### src/rtl/palm_locator.sv
// palm_locator: finds the bounding box of foreground (skin) pixels in a
// binary frame streamed in raster order, and publishes it through a
// valid/ready result port. Frames with too few foreground pixels publish an
// all-zero box. An early sof aborts the current frame and restarts it.
//
// state   | meaning
// --------+-----------------------------------------------------------
// IDLE    | waiting for a sof transfer; non-sof pixels are discarded
// SCAN    | folding pixels of the current frame into the trackers
// PUBLISH | frame complete; waiting for a free result slot to load
module palm_locator #(
  parameter int IMG_W   = 160,
  parameter int IMG_H   = 120,
  parameter int MIN_PIX = 64
) (
  input  logic       clk_i,
  input  logic       rst_ni,
  input  logic       pix_valid_i,
  output logic       pix_ready_o,
  input  logic       pix_data_i,
  input  logic       sof_i,
  output logic [7:0] start_of_palm_r_o,
  output logic [7:0] start_of_palm_c_o,
  output logic [7:0] end_of_palm_r_o,
  output logic [7:0] end_of_palm_c_o,
  output logic [7:0] palm_width_o,
  output logic [7:0] palm_height_o,
  output logic       box_valid_o,
  input  logic       box_ready_i,
  output logic       frame_err_o
);

  localparam logic [7:0]  COL_LAST  = 8'(IMG_W - 1);
  localparam logic [7:0]  ROW_LAST  = 8'(IMG_H - 1);
  localparam logic [15:0] MIN_PIX_L = 16'(MIN_PIX);
  localparam logic [15:0] CNT_MAX   = 16'hFFFF;

  typedef enum logic [1:0] {
    IDLE    = 2'd0,
    SCAN    = 2'd1,
    PUBLISH = 2'd2
  } state_t;

  // Reset synchroniser: asserts asynchronously, releases two edges later.
  logic rst_meta_q;
  logic rst_n;

  // Two-flop release of the internal reset.
  always_ff @(posedge clk_i or negedge rst_ni) begin
    if (!rst_ni) begin
      rst_meta_q <= 1'b0;
      rst_n      <= 1'b0;
    end else begin
      rst_meta_q <= 1'b1;
      rst_n      <= rst_meta_q;
    end
  end

  state_t      state_q;
  logic [7:0]  row_q, col_q;
  logic [7:0]  min_r_q, min_c_q, max_r_q, max_c_q;
  logic [15:0] cnt_q;
  logic [7:0]  sr_q, sc_q, er_q, ec_q, w_q, h_q;
  logic        box_valid_q;
  logic        frame_err_q;

  logic        xfer;
  logic        at_last;
  logic [7:0]  cur_r, cur_c;
  logic [7:0]  base_min_r, base_min_c, base_max_r, base_max_c;
  logic [15:0] base_cnt;
  logic [7:0]  min_r_d, min_c_d, max_r_d, max_c_d;
  logic [15:0] cnt_d;
  logic [7:0]  row_d, col_d;
  logic        res_ok;
  logic        pub_load;

  assign pix_ready_o = rst_n && (state_q != PUBLISH);
  assign xfer        = pix_valid_i && pix_ready_o;
  assign at_last     = (row_q == ROW_LAST) && (col_q == COL_LAST);
  assign res_ok      = (cnt_q >= MIN_PIX_L);
  assign pub_load    = (state_q == PUBLISH) && (!box_valid_q || box_ready_i);

  // Fold the offered pixel into the trackers; a sof pixel starts from empty at (0,0).
  always_comb begin
    cur_r      = sof_i ? 8'd0  : row_q;
    cur_c      = sof_i ? 8'd0  : col_q;
    base_min_r = sof_i ? 8'd0  : min_r_q;
    base_min_c = sof_i ? 8'd0  : min_c_q;
    base_max_r = sof_i ? 8'd0  : max_r_q;
    base_max_c = sof_i ? 8'd0  : max_c_q;
    base_cnt   = sof_i ? 16'd0 : cnt_q;

    min_r_d = base_min_r;
    min_c_d = base_min_c;
    max_r_d = base_max_r;
    max_c_d = base_max_c;
    cnt_d   = base_cnt;

    if (pix_data_i) begin
      if (base_cnt == 16'd0) begin
        // first foreground pixel of the frame defines the box alone
        min_r_d = cur_r;
        min_c_d = cur_c;
        max_r_d = cur_r;
        max_c_d = cur_c;
      end else begin
        if (cur_r < base_min_r) min_r_d = cur_r;
        if (cur_c < base_min_c) min_c_d = cur_c;
        if (cur_r > base_max_r) max_r_d = cur_r;
        if (cur_c > base_max_c) max_c_d = cur_c;
      end
      if (base_cnt != CNT_MAX) cnt_d = base_cnt + 16'd1;
    end

    if (cur_c == COL_LAST) begin
      col_d = 8'd0;
      row_d = cur_r + 8'd1;
    end else begin
      col_d = cur_c + 8'd1;
      row_d = cur_r;
    end
  end

  // Frame sequencing, tracker registers and the registered result port.
  always_ff @(posedge clk_i or negedge rst_n) begin
    if (!rst_n) begin
      state_q     <= IDLE;
      row_q       <= 8'd0;
      col_q       <= 8'd0;
      min_r_q     <= 8'd0;
      min_c_q     <= 8'd0;
      max_r_q     <= 8'd0;
      max_c_q     <= 8'd0;
      cnt_q       <= 16'd0;
      sr_q        <= 8'd0;
      sc_q        <= 8'd0;
      er_q        <= 8'd0;
      ec_q        <= 8'd0;
      w_q         <= 8'd0;
      h_q         <= 8'd0;
      box_valid_q <= 1'b0;
      frame_err_q <= 1'b0;
    end else begin
      frame_err_q <= 1'b0;
      // a consumed result empties the slot unless PUBLISH refills it below
      if (box_valid_q && box_ready_i) box_valid_q <= 1'b0;

      case (state_q)
        IDLE: begin
          if (xfer && sof_i) begin
            min_r_q <= min_r_d;
            min_c_q <= min_c_d;
            max_r_q <= max_r_d;
            max_c_q <= max_c_d;
            cnt_q   <= cnt_d;
            row_q   <= row_d;
            col_q   <= col_d;
            state_q <= SCAN;
          end
        end

        SCAN: begin
          if (xfer) begin
            min_r_q <= min_r_d;
            min_c_q <= min_c_d;
            max_r_q <= max_r_d;
            max_c_q <= max_c_d;
            cnt_q   <= cnt_d;
            if (sof_i) begin
              // early sof: drop the partial frame, this pixel is (0,0) of a new one
              frame_err_q <= 1'b1;
              row_q       <= row_d;
              col_q       <= col_d;
            end else if (at_last) begin
              row_q   <= 8'd0;
              col_q   <= 8'd0;
              state_q <= PUBLISH;
            end else begin
              row_q <= row_d;
              col_q <= col_d;
            end
          end
        end

        PUBLISH: begin
          if (pub_load) begin
            if (res_ok) begin
              sr_q <= min_r_q;
              sc_q <= min_c_q;
              er_q <= max_r_q;
              ec_q <= max_c_q;
              w_q  <= max_c_q - min_c_q + 8'd1;
              h_q  <= max_r_q - min_r_q + 8'd1;
            end else begin
              sr_q <= 8'd0;
              sc_q <= 8'd0;
              er_q <= 8'd0;
              ec_q <= 8'd0;
              w_q  <= 8'd0;
              h_q  <= 8'd0;
            end
            box_valid_q <= 1'b1;
            state_q     <= IDLE;
          end
        end

        default: state_q <= IDLE;
      endcase
    end
  end

  assign start_of_palm_r_o = sr_q;
  assign start_of_palm_c_o = sc_q;
  assign end_of_palm_r_o   = er_q;
  assign end_of_palm_c_o   = ec_q;
  assign palm_width_o      = w_q;
  assign palm_height_o     = h_q;
  assign box_valid_o       = box_valid_q;
  assign frame_err_o       = frame_err_q;

endmodule

### config.mk
export PLATFORM = asap7
export DESIGN_NAME = palm_locator
export DESIGN_NICKNAME = d
export VERILOG_FILES = /design/src/rtl/palm_locator.sv
export SDC_FILE = /design/constraint.sdc
export NUM_CORES = 1
export LEC_CHECK = 0
export BUFFER_PORTS_ARGS = -buffer_cell BUFx2_ASAP7_75t_R
export CORE_AREA = 1 1 15.8 16
export CORNER = TC
export DETAILED_ROUTE_END_ITERATION = 16
export DIE_AREA = 0 0 16.8 17
export GPL_TIMING_DRIVEN = 0
export PLACE_DENSITY = 0.73
export SLEW_MARGIN = 20
export SYNTH_ARGS = -nofsm -noshare
export SYNTH_HDL_FRONTEND = slang
export SYNTH_SLANG_ARGS = --single-unit
### constraint.sdc
# times in ps, capacitances in fF
create_clock -name clk_i -period 1835 [get_ports clk_i]
set_clock_uncertainty 5 [all_clocks]
set_input_delay 91.75 -clock clk_i [delete_from_list [all_inputs] [get_ports clk_i]]
set_output_delay 91.75 -clock clk_i [all_outputs]
set_load 2 [all_outputs]
==> run metrics, run 1 <==
largest net degree at the start of global routing=48; post-CTS resize count=0; area of the placeable core=219 um^2; post-CTS setup buffers=0; DRC violation count after routing=0; status=finished, final reports clean; count of nets left with antenna violations after detail routing=0; fraction of the yosys area taken by sequential cells=43.1%; FF+latch count, synth=118; vias per cell=7.02; total power consumption of the routed design=202 uW; starting density of the core=47.4%; PwrDens=1650 mW/mm^2; Worst setup EP type=flip-flop; area share of the leading cell type in the synthesized netlist=43.1%; vertical die dimension=17 um; GRT Residual Overflow=0; GRT Total Usage=9.21%; worst-margin pin slew=114 ps; Tcrit/Tclk final=23.9%; initial detailed-routing violation count=163; clk root buf=BUFx4; Peak Freq=2280 MHz; via count of the first global-routing pass=6,595; Setup Crit Path Kind=flip-flop to flip-flop; number of maximum-capacitance violations=0; buffer depth of the longest clock path=2; most frequent cells in the layout=TIEHIx1, DFFASRHQNx1, INVx1; final period demand of the worst path=439 ps; Antenna Cells=0; Die Outline Area=286 um^2; launch point of the worst reg-to-reg path=max_c_q[1]; level count of the clock H-tree=4; leakage power of the design=0.0939 uW; register clock-pin slew on the reported worst setup and hold paths=15 ps; most common cell after layout, fill and taps aside=TIEHIx1; clock tree from TritonCTS=built; Slew headroom=64.2%; synthesized area per cell=0.145 um^2; unrepaired setup endpoints after global routing=no; final cell utilization of the core=55.9%; Horiz. Die Dim=16.8 um; Setup-failing EPs final=0; detailed-route wire length=2130 um; highest ir drop seen on vdd=0.660 mV; synthesized instance count=713; destination of the worst register-to-register timing path=palm_width_o[7]; Port Buffer Count=56; FF-to-FF path depth=12; M4 routed wirelength=205 um; post-detailed-route wirelength per cell=2.06 um; top sig layer=M5; number of placed I/O pins=57; Cell variety after synth=38; area grow syn2layout=18.0%; first-pass iteration count of the detailed router=4; summed instance area of the synthesized netlist=104 um^2; Post-CTS Hold Buffers=1; final slew viol count=0; fraction of final layout cells sized beyond drive strength 1=30.7%; synth top area cells=DFFASRHQNx1, OAI22x1, XNOR2x2; routed via count=7,244; CP max FO=7; critical path data arrival time=493 ps; number of rows in the core area=55; hold violation total from the final report=0; Hold Crit Class=input port to async pin; Required @ worst endpoint=1890 ps; sinks on the clock net=118; first-pass GRT wire length=3390 um; number of buffers inserted during clock tree synthesis=17; M3 wire length=1060 um; top cell type by total area after synthesis=DFFASRHQNx1; length of routed wiring on M2=818 um; setup slack, reg-to-reg=1396 ps; worst skew pair latency=84 ps; DPL Wire Length=1610 um; CP startpoint kind=flip-flop; Total Neg Setup Slack=0 ps; Synth Warn #=1; Total Nets Final=923; weighted congestion reported at the end of routability-driven placement=0.562
[cells by family after synthesis]
family	Yosys count	synth area share, %
AOI/OAI and AO/OA	190	22.6
xor gates and xnor gates	54	8.37
adders and majority gates	11	1.95
buffers and inverters	168	8.63
DFF	118	43.1
other	1	0.0422
and+or+nand+nor	171	15.3
[registers in the layout, summed over array words and instances, names as in the netlist, 8 cells and up]
name,count
max_r_q,8
min_c_q,8
max_c_q,8
col_q,8
cnt_q,16
end_of_palm_c_o,8
row_q,8
start_of_palm_c_o,8
palm_height_o,8
start_of_palm_r_o,8
min_r_q,8
palm_width_o,8
end_of_palm_r_o,8
[where the power goes]
part / switching, uW / total, uW / leakage, uW / internal (uW)
clock: 35.3 / 81.8 / 0.00705 / 46.5
sequential: 5.79 / 66.5 / 0.0193 / 60.7
combinational: 28.3 / 53.5 / 0.0676 / 25.1
[per-layer routing]
metal  vias to the layer above  global-route usage, %
M4                          36                   2.25
M6                           0                      0
M3                         447                   18.7
M5                           0                   2.28
M2                        4075                   21.8
M1                        2686                      -
M7                           -                      0
[final cells by class]
type | count | area [um^2]
multi-input combinational | 426 | 50.0
tap | 110 | 3.21
tie | 119 | 5.21
clock inverter | 12 | 1.53
fill | 1156 | 96.5
inverter | 115 | 5.07
buffer | 53 | 3.92
sequential | 118 | 44.7
timing repair buffer | 59 | 4.91
clock buffer | 20 | 3.85
[metrics by stage]
stage          instance area [um^2]  worst slack [ps]  hold WS, ps  cells
6_report                        122              1396         6.63   1032
5_1_grt                         122              1385        0.964   1032
4_1_cts                         122              1397         5.11   1032
3_5_place_dp                    117              1398         44.3    999
3_3_place_gp                    116              1000         43.4    997
2_1_floorplan                   109              1128         41.6    831
[cells in the mapped netlist (all sizes together)]
| master | number |
|---|---|
| MAJ | 3 |
| OAI22 | 65 |
| AO31 | 2 |
| OA31 | 1 |
| XOR2 | 12 |
| OAI21 | 9 |
| AO222 | 1 |
| OR2 | 14 |
| AND5 | 2 |
| OR3 | 15 |
| INV | 115 |
| AOI22 | 4 |
| NOR3 | 2 |
| AO32 | 11 |
| OR5 | 8 |
| FA | 8 |
| NOR2 | 27 |
| AO21 | 44 |
| AOI21 | 4 |
| AND3 | 15 |
| TIEHI | 1 |
| BUF | 53 |
| AO211 | 1 |
| XNOR2 | 42 |
| OA33 | 1 |
| AND4 | 14 |
| AND2 | 28 |
| NAND2 | 29 |
| OA21 | 24 |
| OA222 | 1 |
| OA211 | 9 |
| AO22 | 7 |
| AO221 | 6 |
| DFFASRHQN | 118 |
| OR4 | 17 |
[how the worst max path moves through the flow]
stage                from               end  slack (ps)
2_1_floorplan       rst_n        min_r_q[6]        1128
3_3_place_gp        rst_n        min_r_q[6]        1000
3_5_place_dp   min_r_q[1]  palm_height_o[7]        1398
4_1_cts        min_r_q[1]  palm_height_o[7]        1397
5_1_grt        max_c_q[1]   palm_width_o[7]        1385
6_report       max_c_q[1]   palm_width_o[7]        1396
[worst max-delay path, cell delays in order, from the launching register on]
cell	delay (ps)
DFFASRHQNx1	54
BUFx2	34
XNOR2x2	44
OR3x1	34
FAx1	30
FAx1	25
INVx1	19
FAx1	40
OA21x2	35
OA21x2	25
OAI22x1	15
XNOR2x2	40
OAI22x1	14
(Power assumes the default switching activity.)
==> run 2, diff against run 1 <==
Settings changed: PLACE_DENSITY 0.73 to 0.76.
Clock period 1835 ps to 360 ps, I/O delays scaled along.
==> run 2 against run 1 <==
  * The run now ends with setup timing unresolved
  * Non-clock buffer count rose by 41
  * Flip-flop and latch count did not move
  * Critical path depth fell by 1
  * Sequential share of layout area fell by 0.97 points
  * Global-route usage rose by 0.30 points
  * Register-to-register slack got worse by 1400 ps
  * Via count rose by 3.6%
  * Clock power rose to 5.3 times the previous value
  * Final cell count rose by 4.1%
  * Clock-buffer cell count rose by 1
  * Die area did not move
==> run metrics, run 2 (synthesis results as in run 1) <==
number of buffers inserted during clock tree synthesis=17 (unchanged); most frequent cells in the layout=BUFx2, TIEHIx1, DFFASRHQNx1; register clock-pin slew on the reported worst setup and hold paths=15 ps (about the same); Die Outline Area=286 um^2 (unchanged); area grow syn2layout=21.3%; number of maximum-capacitance violations=0 (unchanged); setup slack, reg-to-reg=-53 ps (-1449 ps); slowest cell on the critical path=DFFASRHQNx1; Required @ worst endpoint=418 ps (-1471 ps); final period demand of the worst path=413 ps (-25.7 ps); Critical Path, Cell by Cell=XNOR2x2, OR3x1, FAx1, FAx1, INVx1, FAx1, OA21x2, OA21x2, OAI22x1, XNOR2x2, OAI22x1; total instance count after detailed placement=997 (-0.20%); Non-Filler Cell Area, Final=126 um^2 (+2.7%); final-layout fill cell count=1,128 (-2.4%); failing checks=setup timing; max FFs per register=16 (unchanged); unrepaired setup endpoints after global routing=yes; Horiz. Die Dim=16.8 um (unchanged); Total Neg Setup Slack=-161 ps (-161 ps); Total Nets Final=965 (+4.6%); Setup Crit Path Kind=flip-flop to flip-flop; first-pass GRT wire length=3490 um (+3.0%); number of placed I/O pins=57 (unchanged); most common cell after layout, fill and taps aside=BUFx2; initial detailed-routing violation count=215 (+32%); Setup-failing EPs final=5 (+5); total power consumption of the routed design=1070 uW (+430%); Slew headroom=41.4% (-23 points); number of rows in the core area=55 (unchanged); sinks on the clock net=118 (unchanged); hold violation total from the final report=0 (unchanged); post-detailed-route wirelength per cell=2.04 um (-1.3%); worst-margin pin slew=187 ps (+73.0 ps); Peak Freq=2420 MHz (+6.2%); clk root buf=BUFx4; routed via count=7,502 (+3.6%); CP max FO=4 (-3); first-pass iteration count of the detailed router=4 (unchanged); clock tree from TritonCTS=built; maximum cell stage delay along the critical path=64 ps (+10 ps); DRC violation count after routing=0 (unchanged); vertical die dimension=17 um (unchanged); CP startpoint kind=flip-flop; Tcrit/Tclk final=115% (+91 points); Hold Crit Class=input port to flip-flop; count of nets left with antenna violations after detail routing=0 (unchanged); largest register by flop count=cnt_q; Antenna Cells=0 (unchanged); total area of multi-input combinational cells=50.3 um^2 (+0.61%); detailed-route wire length=2190 um (+2.7%); vias per cell=6.99 (-0.49%); level count of the clock H-tree=4 (unchanged); status=finished with violations; starting density of the core=47.4% (unchanged); PwrDens=8480 mW/mm^2 (+410%); area used by sequential logic in the layout=44.7 um^2 (unchanged); area of the placeable core=219 um^2 (unchanged); weighted congestion reported at the end of routability-driven placement=0.563 (+0.21%); GRT Residual Overflow=0 (unchanged); via count of the first global-routing pass=6,762 (+2.5%); placed instance area=117 um^2 (-0.32%); Worst setup EP type=flip-flop; critical path data arrival time=471 ps (-22 ps); final worst setup slack=-52.8 ps (-1449 ps); worst skew pair latency=89 ps (+4 ps); final slew viol count=0 (unchanged); DPL Wire Length=1560 um (-3.1%); largest net degree at the start of global routing=60 (+25%); worst hold slack=8.44 ps (+1.81 ps); buffer depth of the longest clock path=2 (unchanged); leakage power of the design=0.0999 uW (+6.4%); highest ir drop seen on vdd=3.35 mV (+410%); Finished Layout Cells=1,074 (+4.1%); GRT Total Usage=9.51% (+0.30 points); cell type with the highest occurrence count on the critical path=FAx1; Port Buffer Count=56 (unchanged); fraction of final layout cells sized beyond drive strength 1=34.2% (+3.5 points)
## run 2: cell types whose count changed in the layout (fill, tap and decap cells not counted), moves of 2 or more
| cell | before | now |
|---|---|---|
| BUFx6f | 0 | 2 |
| INVx5 | 4 | 6 |
| BUFx2 | 109 | 120 |
| NAND2x2 | 0 | 2 |
| BUFx3 | 1 | 32 |
| NAND2x1 | 29 | 27 |
| INVx4 | 4 | 2 |
## run 2: where the power goes
part | internal (uW) | leakage, uW | switching [uW]
combinational | 146 | 0.0733 | 158
sequential | 309 | 0.0193 | 22.9
clock | 249 | 0.00734 | 181
## run 2: area by class of cell
cell class / instances / share of cell area [%]
plain buffers: 50 / 2.99
flip-flops and latches: 118 / 35.6
multi-input cells: 426 / 40.0
clock inverters: 11 / 1.02
repair inverters: 1 / 0.0696
inverters: 115 / 4.09
repair buffers: 103 / 6.37
clock buffers: 21 / 3.22
well taps: 110 / 2.55
tie cells: 119 / 4.14
## run 2: layer usage
metal,wire [um],GRT usage [%]
M7,0,0
M2,812,22.7
M6,0,0
M3,1100,19.1
M5,49,2.42
M4,231,2.34
## run 2: final timing paths
kind	depth (start not counted)	to	from
min	5	max_r_q[6]	sof_i
max	11	palm_width_o[7]	max_c_q[1]
min reg2reg	1	rst_n	rst_meta_q
max reg2reg	11	palm_width_o[7]	max_c_q[1]
max in group asynchronous	3	cnt_q[8]	rst_n
min in group asynchronous	7	rst_n	rst_ni
## run 2: critical path: cells and delay by family, from the launching register on
| family | cells | cell delay (ps) |
|---|---|---|
| xor+xnor | 2 | 81 |
| buf+inv | 1 | 21 |
| fa+ha+maj | 3 | 96 |
| flops | 1 | 64 |
| compound gates | 4 | 89 |
| simple gates | 1 | 33 |
## run 2: repair_timing
item                                   4_1_cts  5_1_grt
resized for setup                            2        4
setup buffers                               19       11
setup endpoints to repair                   55       16
endpoints found under the hold margin       16        0
pin swaps                                   12       14
gates cloned                                 1        0
hold buffers                                17        0
## run 2: stage by stage
| stage | setup WS [ps] | utilization, % |
|---|---|---|
| after detailed placement | -72.6 | 53.2 |
| final | -52.8 | 57.4 |
| after floorplan | -55.1 | - |
| after global placement | -71.9 | 53.2 |
| after CTS | -62.7 | 57.1 |
| after global routing | -66.7 | 57.4 |
==> run 3, diff against run 2 <==
Settings changed: CORE_AREA 1 1 15.8 16 to 1.2 1.2 16 16.2, DIE_AREA 0 0 16.8 17 to 0 0 17.2 17.4.
==> run 3 against run 2 <==
  * Register-to-register slack gained 7 ps
  * Setup slack gained 6.9 ps
  * The run still ends with setup timing unresolved
  * Power grew 0.21%
  * Non-clock buffer count grew 4
  * Worst hold slack gained 0.22 ps
  * Final area grew 0.13%
  * Combinational power grew 1%
  * Maximum frequency grew 1.7%
==> run metrics, run 3 (synthesis results as in run 1) <==
M3 wire length=1120 um (+2.4%); clk root buf=BUFx4; switching fraction of total power=34.3% (+0.37 points); PwrDens=8490 mW/mm^2 (about the same); Total Nets Final=969 (+0.41%); GRT Residual Overflow=0 (unchanged); slowest cell on the critical path=DFFASRHQNx1; hold violation total from the final report=0 (unchanged); maximum cell stage delay along the critical path=64 ps (about the same); Antenna Cells=0 (unchanged); worst skew pair latency=84 ps (-5 ps); first-pass iteration count of the detailed router=4 (unchanged); number of buffers inserted during clock tree synthesis=17 (unchanged); Horiz. Die Dim=17.2 um (+2.4%); leakage power of the design=0.101 uW (+0.98%); final cell utilization of the core=57.5% (+0.073 points); count of nets left with antenna violations after detail routing=0 (unchanged); largest register by flop count=cnt_q; most frequent cells in the layout=TIEHIx1, DFFASRHQNx1, BUFx2; GRT Total Usage=9.10% (-0.40 points); register clock-pin slew on the reported worst setup and hold paths=16 ps (about the same); via count of the first global-routing pass=6,883 (+1.8%); routed via count=7,568 (+0.88%); detailed-route wire length=2210 um (+1.1%); post-detailed-route wirelength per cell=2.05 um (+0.81%); destination of the worst register-to-register timing path=palm_width_o[7]; status=finished with violations; Tcrit/Tclk final=113% (-1.9 points); final slew viol count=0 (unchanged); vias per cell=7.03 (+0.60%); final worst setup slack=-45.9 ps (+6.93 ps); CP max FO=4 (unchanged); number of rows in the core area=55 (unchanged); total instance count after detailed placement=997 (unchanged); Critical Path, Cell by Cell=XNOR2x2, OR3x1, FAx1, FAx1, INVx1, FAx1, OA21x2, OA21x2, OAI22x1, XNOR2x2, OAI22x1; failing checks=setup timing; Required @ worst endpoint=415 ps (-3 ps); fraction of final layout cells sized beyond drive strength 1=34.6% (+0.41 points); Worst setup EP type=flip-flop; most common cell after layout, fill and taps aside=TIEHIx1; setup slack, reg-to-reg=-46 ps (+7 ps); FF-to-FF path depth=11 (unchanged); CP startpoint kind=flip-flop; Hold Crit Class=input port to async pin; reported net switching power=367 uW (+1.3%); Power Internal=702 uW (-0.35%); Peak Freq=2460 MHz (+1.7%); unrepaired setup endpoints after global routing=yes; Setup Crit Path Kind=flip-flop to flip-flop; largest net degree at the start of global routing=60 (unchanged); DPL Wire Length=1570 um (+0.47%); highest ir drop seen on vdd=2.98 mV (-11%); launch point of the worst reg-to-reg path=max_c_q[1]; DRC violation count after routing=0 (unchanged); level count of the clock H-tree=4 (unchanged); number of placed I/O pins=57 (unchanged); area grow syn2layout=21.4%; weighted congestion reported at the end of routability-driven placement=0.575 (+2.0%); Port Buffer Count=56 (unchanged); starting density of the core=47.4% (unchanged); max FFs per register=16 (unchanged); part of the total power dissipated in sequential elements=31.1% (about the same); buffer depth of the longest clock path=2 (unchanged); sinks on the clock net=118 (unchanged); initial detailed-routing violation count=173 (-20%); Setup-failing EPs final=6 (+1); number of maximum-capacitance violations=0 (unchanged); placed instance area=117 um^2 (unchanged); clock tree from TritonCTS=built; vertical die dimension=17.4 um (+2.4%); M4 routed wirelength=197 um (-15%); relative contribution of combinational cells to total power=28.8% (+0.3 points); clock group share of total power=40.1% (-0.2 points); Die Outline Area=299 um^2 (+4.8%); critical path data arrival time=461 ps (-10 ps); Total Neg Setup Slack=-167 ps (-5.89 ps); cell type with the highest occurrence count on the critical path=FAx1; Slew headroom=51.3% (+9.8 points); first-pass GRT wire length=3540 um (+1.5%); area of the placeable core=219 um^2 (unchanged); post-place setup slack=-72.4 ps (+0.254 ps); Non-Filler Cell Area, Final=126 um^2 (+0.13%); Finished Layout Cells=1,077 (+0.28%); length of routed wiring on M2=847 um (+4.3%); final period demand of the worst path=406 ps (-6.93 ps); worst-margin pin slew=156 ps (-31.5 ps)
-- run 3: cell count changes in the layout (fill, tap and decap cells not counted), sizes merged --
cell     delta
CKINVDC     -1
BUF         +3
INV         +1
-- run 3: critical path, delay by kind of cell (launching register included) --
kind | cells | cell delay [ps]
buf+inv | 1 | 20
xor+xnor | 2 | 81
fa+ha+maj | 3 | 91
simple gates | 1 | 33
compound gates | 4 | 88
flops | 1 | 64
-- run 3: per-stage QoR --
stage,power (uW),hold slack (ps)
CTS,1060,6.56
global placement,613,5.48
finish,1070,8.65
detailed placement,616,5.53
global route,1100,6.29
floorplan,573,-8.16
-- run 3: per-layer routing --
| metal | share of wire, % | track usage (%) | vias to the layer above |
|---|---|---|---|
| M1 | - | - | 2776 |
| M2 | 38 | 21.6 | 4291 |
| M3 | 51 | 18.6 | 460 |
| M4 | 8.9 | 1.92 | 41 |
| M5 | 2.1 | 2.24 | 0 |
| M6 | 0 | 0 | 0 |
| M7 | 0 | 0 | - |
-- run 3: power groups by stage --
stage | combinational [uW] | clock, uW | sequential, uW
finish | 308 | 428 | 332
detailed placement | 270 | 0 | 346
global route | 322 | 444 | 334
CTS | 297 | 430 | 333
floorplan | 233 | 0 | 340
global placement | 268 | 0 | 345
-- run 3: timing repair --
action | 4_1_cts | 5_1_grt
hold buffers | 17 | 0
endpoints found under the setup margin | 56 | 16
gates resized for setup | 5 | 7
cloned | 1 | 0
setup buffers | 17 | 16
endpoints found under the hold margin | 16 | 0
pin swaps | 11 | 17
-- run 3: worst max-delay path by stage --
stage / start / endpoint / slack (ps) / cells past startpoint
finish: max_c_q[1] / palm_width_o[7] / -46 / 11
global route: max_c_q[1] / palm_width_o[7] / -58 / 11
CTS: max_c_q[1] / palm_width_o[7] / -56 / 12
detailed placement: min_r_q[1] / palm_height_o[7] / -72 / 11
global placement: min_r_q[1] / palm_height_o[7] / -72 / 11
floorplan: min_r_q[1] / palm_height_o[7] / -55 / 11
-- run 3: area by class of cell --
type,count,area [um^2]
buffer,51,3.95
inverter,115,5.18
fill,1084,93.0
timing repair inverter,1,0.0875
clock buffer,20,3.95
sequential,118,44.7
clock inverter,11,1.12
tap,110,3.21
tie,119,5.21
timing repair buffer,106,8.21
multi-input combinational,426,50.3
